**src/rtl/c2h_stream_arbiter.sv**
```systemverilog
// Packet-granular round-robin arbiter sharing one xDMA C2H AXI-stream among up to four sources.
// Latency: one IDLE arbitration cycle per packet, then zero-register pass-through (one beat per cycle).
// Backpressure: s_axis_c2h_tready is forwarded combinationally to the granted source only; oversize packets are cut and drained.
module c2h_stream_arbiter #(
    parameter int NUM_SRC   = 2,
    parameter int DATA_W    = 64,
    parameter int MAX_BEATS = 256
) (
    input  logic                        CLKReg,
    input  logic                        axi_aresetn,
    input  logic [NUM_SRC-1:0]          src_enable,
    input  logic [NUM_SRC*DATA_W-1:0]   src_tdata,
    input  logic [NUM_SRC*DATA_W/8-1:0] src_tkeep,
    input  logic [NUM_SRC-1:0]          src_tlast,
    input  logic [NUM_SRC-1:0]          src_tvalid,
    output logic [NUM_SRC-1:0]          src_tready,
    output logic [DATA_W-1:0]           s_axis_c2h_tdata,
    output logic [DATA_W/8-1:0]         s_axis_c2h_tkeep,
    output logic                        s_axis_c2h_tlast,
    output logic                        s_axis_c2h_tvalid,
    input  logic                        s_axis_c2h_tready,
    output logic [NUM_SRC-1:0]          grant,
    output logic [NUM_SRC*32-1:0]       pkt_cnt,
    output logic [NUM_SRC*16-1:0]       trunc_cnt
);

    localparam int          KEEP_W    = DATA_W / 8;
    localparam int          IDX_W     = (NUM_SRC > 1) ? $clog2(NUM_SRC) : 1;
    localparam logic [15:0] LAST_BEAT = 16'(MAX_BEATS - 1);

    typedef enum logic [1:0] {
        IDLE  = 2'd0,
        XFER  = 2'd1,
        DRAIN = 2'd2
    } state_t;

    state_t             state_q, state_d;
    logic [NUM_SRC-1:0] grant_q, grant_d;
    // last_q doubles as the index of the current owner while XFER/DRAIN.
    logic [IDX_W-1:0]   last_q, last_d;
    logic [15:0]        beat_q, beat_d;
    logic [31:0]        pkt_cnt_q   [NUM_SRC];
    logic [31:0]        pkt_cnt_d   [NUM_SRC];
    logic [15:0]        trunc_cnt_q [NUM_SRC];
    logic [15:0]        trunc_cnt_d [NUM_SRC];

    logic [NUM_SRC-1:0] req;
    logic               win_vld;
    logic [IDX_W-1:0]   win_idx;

    logic [DATA_W-1:0]  g_tdata;
    logic [KEEP_W-1:0]  g_tkeep;
    logic               g_tvalid;
    logic               g_tlast;
    logic               at_max;

    assign g_tdata  = src_tdata[int'(last_q)*DATA_W +: DATA_W];
    assign g_tkeep  = src_tkeep[int'(last_q)*KEEP_W +: KEEP_W];
    assign g_tvalid = src_tvalid[last_q];
    assign g_tlast  = src_tlast[last_q];
    assign at_max   = (beat_q == LAST_BEAT);
    assign grant    = grant_q;

    // Cyclic search for the first enabled requester after last_q; descending k so the nearest one wins.
    always_comb begin
        req     = src_tvalid & src_enable;
        win_vld = 1'b0;
        win_idx = '0;
        for (int k = NUM_SRC; k >= 1; k--) begin
            if (req[(int'(last_q) + k) % NUM_SRC]) begin
                win_vld = 1'b1;
                win_idx = IDX_W'((int'(last_q) + k) % NUM_SRC);
            end
        end
    end

    // Next-state, counter updates and the combinational stream pass-through.
    always_comb begin
        state_d           = state_q;
        grant_d           = grant_q;
        last_d            = last_q;
        beat_d            = beat_q;
        pkt_cnt_d         = pkt_cnt_q;
        trunc_cnt_d       = trunc_cnt_q;
        src_tready        = '0;
        s_axis_c2h_tdata  = '0;
        s_axis_c2h_tkeep  = '0;
        s_axis_c2h_tlast  = 1'b0;
        s_axis_c2h_tvalid = 1'b0;

        case (state_q)
            IDLE: begin
                if (win_vld) begin
                    state_d          = XFER;
                    grant_d          = '0;
                    grant_d[win_idx] = 1'b1;
                    last_d           = win_idx;
                    beat_d           = '0;
                end
            end

            XFER: begin
                s_axis_c2h_tdata   = g_tdata;
                s_axis_c2h_tkeep   = g_tkeep;
                s_axis_c2h_tvalid  = g_tvalid;
                s_axis_c2h_tlast   = g_tlast | at_max;
                src_tready[last_q] = s_axis_c2h_tready;
                if (g_tvalid && s_axis_c2h_tready) begin
                    beat_d = beat_q + 16'd1;
                    if (g_tlast) begin
                        // A genuine tlast on the final allowed beat is a normal packet.
                        pkt_cnt_d[last_q] = pkt_cnt_q[last_q] + 32'd1;
                        state_d           = IDLE;
                        grant_d           = '0;
                    end else if (at_max) begin
                        pkt_cnt_d[last_q] = pkt_cnt_q[last_q] + 32'd1;
                        if (trunc_cnt_q[last_q] != 16'hFFFF) begin
                            trunc_cnt_d[last_q] = trunc_cnt_q[last_q] + 16'd1;
                        end
                        state_d = DRAIN;
                    end
                end
            end

            DRAIN: begin
                // Swallow the tail of the oversize packet; nothing reaches the xDMA.
                src_tready[last_q] = 1'b1;
                if (g_tvalid && g_tlast) begin
                    state_d = IDLE;
                    grant_d = '0;
                end
            end

            default: begin
                state_d = IDLE;
                grant_d = '0;
            end
        endcase
    end

    // State and counter registers with synchronous active-low reset.
    always_ff @(posedge CLKReg) begin
        if (!axi_aresetn) begin
            state_q <= IDLE;
            grant_q <= '0;
            last_q  <= IDX_W'(NUM_SRC - 1);
            beat_q  <= '0;
            for (int i = 0; i < NUM_SRC; i++) begin
                pkt_cnt_q[i]   <= '0;
                trunc_cnt_q[i] <= '0;
            end
        end else begin
            state_q <= state_d;
            grant_q <= grant_d;
            last_q  <= last_d;
            beat_q  <= beat_d;
            for (int i = 0; i < NUM_SRC; i++) begin
                pkt_cnt_q[i]   <= pkt_cnt_d[i];
                trunc_cnt_q[i] <= trunc_cnt_d[i];
            end
        end
    end

    for (genvar gi = 0; gi < NUM_SRC; gi++) begin : g_cnt_out
        assign pkt_cnt[gi*32 +: 32]   = pkt_cnt_q[gi];
        assign trunc_cnt[gi*16 +: 16] = trunc_cnt_q[gi];
    end

endmodule
```
**config.mk**
```make
export PLATFORM = asap7
export DESIGN_NAME = c2h_stream_arbiter
export DESIGN_NICKNAME = d
export VERILOG_FILES = /design/src/rtl/c2h_stream_arbiter.sv
export SDC_FILE = /design/constraint.sdc
export NUM_CORES = 1
export LEC_CHECK = 0
export BUFFER_PORTS_ARGS = -buffer_cell BUFx2_ASAP7_75t_R
export CAP_MARGIN = 20
export CORE_UTILIZATION = 45
export CORNER = BC
export CTS_CLUSTER_SIZE = 10
export DETAILED_ROUTE_END_ITERATION = 10
export PLACE_DENSITY_LB_ADDON = 0.15
export SLEW_MARGIN = 40
export SYNTH_ARGS = -nofsm -noshare
export SYNTH_HDL_FRONTEND = slang
export SYNTH_SLANG_ARGS = --single-unit
```
**constraint.sdc**
```tcl
# times in ps, capacitances in fF
create_clock -name CLKReg -period 290 [get_ports CLKReg]
set_clock_uncertainty 20 [all_clocks]
set_input_delay 0 -clock CLKReg [delete_from_list [all_inputs] [get_ports CLKReg]]
set_output_delay 0 -clock CLKReg [all_outputs]
set_load 2 [all_outputs]
```
==> results of run 1 <==
critical path, cell delays in order (launching register included):
cell and delay [ps]:
DFFHQNx3 56, BUFx3 23, BUFx3 22, OR5x1 32, OAI21x1 11, NAND3x1 12, OR4x2 46, BUFx3 22
OR3x1 20, AND3x1 12
state kept, by name (all words and copies together) (netlist names):
| name | flops |
|---|---|
| grant | 2 |
| state_q | 2 |
| last_q | 1 |
| pkt_cnt | 64 |
| trunc_cnt | 32 |
| beat_q | 16 |
metrics by stage:
step           util (%)  power, W  hold slack (ps)  setup TNS, ps
2_1_floorplan         -   0.00149             5.13              0
3_3_place_gp       55.9   0.00175             23.9              0
3_5_place_dp       55.9   0.00175             24.3          -3.19
4_1_cts            59.1   0.00271            0.636              0
5_1_grt            59.2   0.00278             2.30          -2.85
6_report           59.2   0.00271             2.10              0
synthesized netlist by cell type, types with 2 or more instances:
cell type  number  area share (%)
BUFx3           7            0.49
AO221x1         2            0.23
AOI21x1        25             2.3
OA21x2         27             2.2
OR5x1           8            0.75
AND4x1         24             2.0
OR3x1          47             3.3
AO22x1          2            0.21
AND5x2          2            0.47
NOR3x1         12             1.5
AND3x1         53             3.7
OR2x2          11            0.77
OAI21x1        18             1.7
OR4x1          28             2.3
NOR2x1         21             1.5
NAND3x1         3            0.39
DFFHQNx1      117              27
AND2x2        200              14
AO31x2          9             1.7
NAND2x1        33             2.3
XOR2x2          7            0.90
OA211x2        46             4.3
BUFx6f          4            0.47
XNOR2x2        18             2.3
BUFx12f         2            0.42
BUFx4f          3            0.28
OA31x2          8             1.4
AND5x1          6            0.56
INVx1         106             3.7
AO32x1         11             1.0
AO21x1        150              11
BUFx2          61             3.6
layout by cell type (no fill, tap or decap), drive strengths merged, types with 2 or more instances in the layout:
| master | netlist | layout |
|---|---|---|
| OA21 | 27 | 27 |
| NAND2 | 33 | 33 |
| AND5 | 8 | 8 |
| OR5 | 8 | 8 |
| AO221 | 2 | 2 |
| NOR2 | 21 | 21 |
| XOR2 | 7 | 7 |
| OR4 | 29 | 29 |
| INV | 107 | 110 |
| AND2 | 201 | 201 |
| AND4 | 24 | 24 |
| AOI21 | 25 | 25 |
| OR2 | 11 | 11 |
| DFFHQN | 117 | 117 |
| XNOR2 | 18 | 18 |
| OR3 | 47 | 47 |
| NAND3 | 3 | 3 |
| OA211 | 46 | 46 |
| AND3 | 54 | 54 |
| NOR3 | 12 | 12 |
| AO21 | 150 | 150 |
| AO22 | 2 | 2 |
| BUF | 77 | 452 |
| OA31 | 8 | 8 |
| AO31 | 9 | 9 |
| AO32 | 11 | 11 |
| OAI21 | 18 | 18 |
report_power, final:
group	internal [W]	switching, W	leakage (nW)
logic	0.000551	0.000529	90.8
registers	0.000636	0.0000195	19.4
clock network	0.000685	0.000286	6.95
cell families after synthesis:
family	Yosys count	share of synthesized area (%)
compound gates	302	26.3
simple gates	451	34.0
xor+xnor	25	3.23
buf+inv	184	9.03
flops	117	27.5
routing by layer:
metal / routed length (microns) / vias to the layer above / track usage [%]
M1: - / 4464 / -
M5: 144 / 2 / 3.16
M4: 504 / 160 / 3.96
M2: 1320 / 5924 / 28.5
M6: 3 / 0 / 0
M7: 0 / - / 0
M3: 1640 / 823 / 23.4
area by class of cell:
| class | instances | area [sq um] |
|---|---|---|
| clock buffers | 29 | 6.93 |
| clock inverters | 3 | 0.262 |
| fillers | 1551 | 111 |
| inverters | 107 | 4.72 |
| multi-input cells | 778 | 79.2 |
| flip-flops and latches | 117 | 34.2 |
| well taps | 122 | 3.56 |
| repair buffers | 423 | 32.9 |
worst paths after layout:
path	from	to	slack (ps)
worst max-delay path	last_q	pkt_cnt[54]	2
worst min register to register	beat_q[7]	beat_q[7]	26
worst min-delay path	src_tvalid[0]	beat_q[13]	2
worst max register to register	last_q	pkt_cnt[54]	2
what timing repair did:
item | 4_1_cts | 5_1_grt
hold endpoints to repair | 66 | 0
endpoints found under the setup margin | 30 | 105
resized for setup | 1 | 12
hold buffers | 20 | 0
==> metrics.cfg, run 1 <==
[critical_path]
end_kind = flip-flop
crit_required_ps = 326
crit_arrival_ps = 324
reg2regPathDepth = 9
start_kind = flip-flop
path_class = reg2reg
crit_fanout = 14

[die]
die_area_sq_um = 346
die_h_microns = 18.6
ios = 327
rows = 61
die_x_microns = 18.6
core_area_sq_um = 273
start_util_pct = 45.5

[worst_hold_path]
holdPathStages = 7
hold_path_class = in2reg

[routing]
postRouteWirelength_microns = 3610
drt_first_pass_iters = 4
drcViolationCount = 0
vias = 11400
drtAntennaViolNets = 0
drt-wirelength-per-cell_microns = 2.28
viasPerCell = 7.20
drtIter0Drc = 235

[placement]
dpl.cell_count = 1527
post-dp-hpwl_microns = 2820
dpl_cell_area_sq_um = 153
place_congestion = 0.577
pre_cts_ws_ps = -1.71
io_buffers = 326

[global_route]
grt_pass1_vias = 10000
grt_max_degree = 75
grt_pass1_wl_microns = 5370
gr-total-overflow = 0
grt.total_usage_pct = 12.0

[sta]
worst_slew_pin_slew_ps = 108
worst_slack_ps = 2.15
period_share_pct = 99.3
slew_violations = 0
slew-limit-headroom_pct = 66.1
hold_violations = 0
rsz0062_at_grt = yes
fmax_mhz = 3470
fin_crit_ps = 288
finalSetupViolCount = 0

[final_layout]
drive_gt1_share_pct = 54.8
instances_no_fill = 1579
antenna_cells = 0
syn_to_final_growth_pct = 30.2
final_cell_area_sq_um = 162
fin_nets = 1597

[cts]
cts_sinks = 117
htree_levels = 4
insertion_delay_ps = 63
clkSlewWorstSetupHoldPaths_ps = 11
cts-root-buf = BUFx4
cts_setup_buffers = 0
cts_tree = done
cts_made_buffers = 17
cts_buffer_depth = 2

[logic_synthesis]
synth_ff_type = DFFHQNx1
syn-num-nets = 1232
ys.warnings.count = 1
netlist_area_sq_um = 124
ys_seq_area_share_pct = 27.5
async_flop_share_pct = 0
synth_cell_types = 40
syn_avg_cell_area_sq_um = 0.115
synthCells = 1079
ys_ff_latch = 117

[power]
power_density_mw_per_mm2 = 16700
ir_drop_mv = 7.16
total_leakage_power_nw = 117

[status]
outcome = finished, final reports clean

[job]
cap_violations = 0

No activity file was read; power rests on OpenSTA's default activity.
==> run 2: changes to the inputs <==
clock period = 310 ps   (was 290 ps; I/O delays follow)
==> metrics.cfg, run 2 (synthesis gave the netlist of run 1 again) <==
[status]
outcome = finished, final reports clean

[power]
seqPwrFrac_pct = 25.6  ; +1.4 points
p_comb_share_pct = 41.1  ; +1.2 points
total_power_w = 0.00240  ; -12%
total_leakage_power_nw = 111  ; -5.6%
switchingPower_w = 0.000790  ; -5.3%
ir_drop_mv = 5.23  ; -27%
p_sw_share_pct = 33.0  ; +2.2 points
power_density_mw_per_mm2 = 15200  ; -9.0%
intPower_w = 0.00161  ; -14%
clkPwrFrac_pct = 33.4  ; -2.5 points

[sta]
worst_slew_pin_slew_ps = 147  ; +38.7 ps
fin_crit_ps = 306  ; +18.0 ps
period_share_pct = 98.7  ; -0.60 points
holdWs_ps = 1.11  ; -0.985 ps
fmax_mhz = 3270  ; -5.9%
hold_violations = 0  ; unchanged
slew-limit-headroom_pct = 54.0  ; -12 points
timing.setup.tns_ps = 0  ; unchanged
finalSetupViolCount = 0  ; unchanged
slew_violations = 0  ; unchanged

[cts]
insertion_delay_ps = 63  ; about the same
cts_sinks = 117  ; unchanged
cts_tree = done
clkSlewWorstSetupHoldPaths_ps = 12  ; about the same
cts_buffer_depth = 2  ; unchanged
cts-root-buf = BUFx4
cts_made_buffers = 17  ; unchanged
htree_levels = 4  ; unchanged

[critical_path]
path_class = reg2reg
end_kind = flip-flop
cpPeakStageDelay_ps = 57  ; +2 ps
crit_family = simple AND/OR/NAND/NOR gates
crit_fanout = 28  ; +14
r2r-start = last_q
start_kind = flip-flop
cp-startpoint = last_q
crit_top_cell = BUFx6f
crit_chain = BUFx6f -> BUFx6f -> NOR3x1 -> AOI21x1 -> OR5x1 -> OR4x2 -> OR4x1 -> AND3x1 -> BUFx2
critPathSlowestCell = DFFHQNx3
reg2regPathDepth = 9  ; unchanged
path_depth = 9  ; unchanged
rrSetupSlack_ps = 4  ; +2 ps
cp_num_buf_inv = 3  ; unchanged
crit_required_ps = 347  ; +21 ps
crit_arrival_ps = 343  ; +19 ps
r2r_end = pkt_cnt[60]

[die]
start_util_pct = 45.5  ; unchanged
ios = 327  ; unchanged
die_h_microns = 18.6  ; unchanged
die_area_sq_um = 346  ; unchanged
die_x_microns = 18.6  ; unchanged
rows = 61  ; unchanged
core_area_sq_um = 273  ; unchanged

[routing]
drt_first_pass_iters = 5  ; +1
m2Wirelength_microns = 1320  ; about the same
viasPerCell = 7.32  ; +1.6%
drcViolationCount = 0  ; unchanged
vias = 11300  ; -0.56%
drt-wirelength-per-cell_microns = 2.33  ; +2.0%
route.m3.wl_microns = 1610  ; -1.8%
dr_wl_m4_microns = 502  ; -0.40%
drtIter0Drc = 344  ; +46%
drtAntennaViolNets = 0  ; unchanged
postRouteWirelength_microns = 3600  ; -0.19%

[final_layout]
drive_gt1_share_pct = 53.1  ; -1.8 points
largest_reg_flops = 64  ; unchanged
final_cell_area_sq_um = 157  ; -2.8%
final_cell_mix = BUFx2, AND2x2, AO21x1
fin_nets = 1563  ; -2.1%
antenna_cells = 0  ; unchanged
fin_util_pct = 57.6  ; -1.6 points
final_common_cell = BUFx2
syn_to_final_growth_pct = 26.6

[worst_hold_path]
hold-path-endpoint = grant[1]
hold_path_class = in2reg
hold_start = src_tvalid[1]
holdPathStages = 6  ; -1

[global_route]
grt_pass1_vias = 10000  ; -0.16%
grt.total_usage_pct = 12.1  ; +0.086 points
grt_pass1_wl_microns = 5370  ; about the same
gr-total-overflow = 0  ; unchanged
grt_max_degree = 75  ; unchanged

[placement]
place_congestion = 0.581  ; +0.73%
io_buffers = 326  ; unchanged
post-dp-hpwl_microns = 2740  ; -2.9%
dpl_cell_area_sq_um = 149  ; -2.5%

[job]
cap_violations = 0  ; unchanged

-- run 2: cell types whose count changed in the layout (fill, tap and decap cells not counted), sizes merged --
cell,delta
BUF,-40
CKINVDC,+1
INV,+5
-- run 2: worst max-delay path by stage --
stage	to	slack [ps]
after CTS	s_axis_c2h_tlast	5
after global placement	pkt_cnt[61]	12
final	pkt_cnt[60]	4
after detailed placement	pkt_cnt[29]	10
after global routing	s_axis_c2h_tlast	-0.9
after floorplan	trunc_cnt[6]	33
-- run 2: final cells by class --
cell class              count  area (sq um)
fillers                  1563           116
clock inverters             9          1.06
inverters                 107          4.72
flip-flops and latches    117          34.1
clock buffers              23          5.38
well taps                 122          3.56
repair buffers            389          29.5
multi-input cells         778          78.8
-- run 2: through the flow --
step           cells  worst slack [ps]
3_3_place_gp    1487              11.7
3_5_place_dp    1487              10.0
4_1_cts         1545              4.61
5_1_grt         1545            -0.881
6_report        1545              4.17
2_1_floorplan   1079              33.2
-- run 2: power by group through the flow --
stage	combinational [W]	clock, W	sequential (W)
final	0.000984	0.000799	0.000613
after global routing	0.00103	0.000823	0.000614
after CTS	0.000985	0.000803	0.000612
after detailed placement	0.000973	0	0.000630
after global placement	0.000972	0	0.000630
after floorplan	0.000776	0	0.000621
-- run 2: per-layer routing --
| metal | GRT usage [%] | part of all wire [%] |
|---|---|---|
| M3 | 23.1 | 45 |
| M2 | 28.8 | 37 |
| M6 | 0 | 0.083 |
| M5 | 3.72 | 4.6 |
| M4 | 3.95 | 14 |
| M7 | 0 | 0 |
-- run 2: worst register-to-register path: stages, from the launching register on --
cell,delay (ps)
DFFHQNx3,57
BUFx6f,22
BUFx6f,27
NOR3x1,24
AOI21x1,11
OR5x1,32
OR4x2,48
OR4x1,34
AND3x1,13
BUFx2,13
-- run 2: timing repair --
action,4_1_cts,5_1_grt
hold endpoints to repair,63,0
hold buffers,26,0
setup buffers,0,0
endpoints found under the setup margin,0,3
gates resized for setup,0,2
==> run 3: changes to the inputs <==
==> constraint.sdc (replaced) <==
# times in ps, capacitances in fF
create_clock -name CLKReg -period 350 [get_ports CLKReg]
set_clock_uncertainty 20 [all_clocks]
set_input_delay 17.5 -clock CLKReg [delete_from_list [all_inputs] [get_ports CLKReg]]
set_output_delay 17.5 -clock CLKReg [all_outputs]
set_load 2 [all_outputs]
==> metrics.cfg, run 3 (synthesis gave the netlist of run 1 again) <==
[final_layout]
final_common_cell = BUFx2
antenna_cells = 0  ; unchanged
largest_reg_flops = 64  ; unchanged
fin_nets = 1535  ; -1.8%
fin_util_pct = 56.9  ; -0.72 points
drive_gt1_share_pct = 52.1  ; -0.94 points
final_cell_mix = BUFx2, AND2x2, AO21x1
syn_to_final_growth_pct = 25.0

[sta]
slew-limit-headroom_pct = 53.3  ; -0.69 points
timing.setup.tns_ps = 0  ; unchanged
period_share_pct = 96.2  ; -2.5 points
hold_violations = 0  ; unchanged
slew_violations = 0  ; unchanged
fin_crit_ps = 337  ; +30.9 ps
rsz0062_at_grt = no
worst_slew_pin_slew_ps = 149  ; +2.22 ps
fmax_mhz = 2970  ; -9.2%
finalSetupViolCount = 0  ; unchanged

[cts]
clkSlewWorstSetupHoldPaths_ps = 11  ; about the same
insertion_delay_ps = 63  ; about the same
cts_buffer_depth = 2  ; unchanged
cts_made_buffers = 17  ; unchanged
cts_tree = done
cts-root-buf = BUFx4
cts_sinks = 117  ; unchanged
htree_levels = 4  ; unchanged
cts_setup_buffers = 0  ; unchanged

[critical_path]
critPathSlowestCell = DFFHQNx3
crit_arrival_ps = 370  ; +28 ps
rrSetupSlack_ps = 13  ; +9 ps
reg2regPathDepth = 9  ; unchanged
r2r-start = last_q
crit_family = simple AND/OR/NAND/NOR gates
cpPeakStageDelay_ps = 56  ; about the same
crit_top_cell = AND3x1
cp_num_buf_inv = 3  ; unchanged
crit_fanout = 45  ; +61%
r2r_end = pkt_cnt[62]
end_kind = flip-flop
path_class = reg2reg
crit_required_ps = 384  ; +37 ps
crit_chain = BUFx6f -> BUFx3 -> NOR3x1 -> AO21x1 -> AND5x1 -> AND3x1 -> AO31x2 -> AND3x1 -> BUFx2
start_kind = flip-flop
cp-startpoint = last_q

[power]
ir_drop_mv = 6.27  ; +20%
total_leakage_power_nw = 108  ; -2.1%
power_density_mw_per_mm2 = 14000  ; -7.9%
total_power_w = 0.00218  ; -9.1%

[worst_hold_path]
hold_start = src_tlast[1]
hold-path-endpoint = state_q[1]
hold_path_class = in2reg
holdPathStages = 5  ; -1

[routing]
drtAntennaViolNets = 0  ; unchanged
vias = 11100  ; -1.7%
drcViolationCount = 0  ; unchanged
viasPerCell = 7.33  ; about the same
postRouteWirelength_microns = 3550  ; -1.3%
drtIter0Drc = 270  ; -22%
route.m3.wl_microns = 1600  ; -0.62%
drt-wirelength-per-cell_microns = 2.34  ; +0.49%
drt_first_pass_iters = 5  ; unchanged
top_layer = M6
m2Wirelength_microns = 1340  ; +1.3%
dr_wl_m4_microns = 472  ; -6.0%

[global_route]
grt_max_degree = 75  ; unchanged
gr-total-overflow = 0  ; unchanged
grt_pass1_wl_microns = 5330  ; -0.84%
grt_pass1_vias = 9944  ; -0.80%
grt.total_usage_pct = 12.0  ; -0.18 points

[placement]
post-dp-hpwl_microns = 2730  ; -0.20%
io_buffers = 326  ; unchanged
place_congestion = 0.593  ; +2.0%

[status]
outcome = finished, final reports clean

[die]
die_area_sq_um = 346  ; unchanged
core_area_sq_um = 273  ; unchanged
ios = 327  ; unchanged
start_util_pct = 45.5  ; unchanged
die_h_microns = 18.6  ; unchanged
die_x_microns = 18.6  ; unchanged
rows = 61  ; unchanged

[job]
cap_violations = 0  ; unchanged

[run 3: per-stage QoR]
step	worst slack (ps)	cells	instance area (sq um)	hold WS [ps]
after floorplan	73.2	1079	124	24.2
after global placement	35.3	1472	147	24.6
after detailed placement	32.5	1472	147	25.4
after CTS	23.5	1517	155	1.90
after global routing	9.74	1517	155	3.59
final	13.3	1517	155	3.94
[run 3: how the worst max path moves through the flow]
stage | to | slack [ps] | depth (start not counted)
2_1_floorplan | trunc_cnt[6] | 73 | 10
3_3_place_gp | pkt_cnt[31] | 35 | 7
3_5_place_dp | pkt_cnt[31] | 32 | 7
4_1_cts | s_axis_c2h_tkeep[1] | 23 | 6
5_1_grt | s_axis_c2h_tkeep[1] | 10 | 6
6_report | pkt_cnt[62] | 13 | 9
[run 3: what timing repair did]
item,CTS,global route
resized for setup,0,0
hold endpoints to repair,26,0
hold buffers,13,0
[run 3: routing by layer]
layer,vias up,global-route usage [%]
M1,4340,-
M2,5809,28.4
M3,791,22.8
M4,172,4.25
M5,2,3.30
M6,0,0
M7,-,0
[run 3: where the power goes]
group	switching [W]	total, W	internal [W]
clock	0.000250	0.000781	0.000531
combinational	0.000427	0.000855	0.000427
sequential	0.0000160	0.000542	0.000526
[run 3: cell type report]
type	count	area [sq um]
repair buffers	361	26.9
clock inverters	7	0.889
inverters	107	4.71
multi-input cells	778	78.8
well taps	122	3.56
fillers	1609	118
flip-flops and latches	117	34.1
clock buffers	25	6.25
[run 3: worst register-to-register path, stage delays in order, from the launching register on]
cell and delay, ps:
DFFHQNx3 56, BUFx6f 24, BUFx3 67, NOR3x1 15, AO21x1 14, AND5x1 32
AND3x1 48, AO31x2 23, AND3x1 17, BUFx2 13
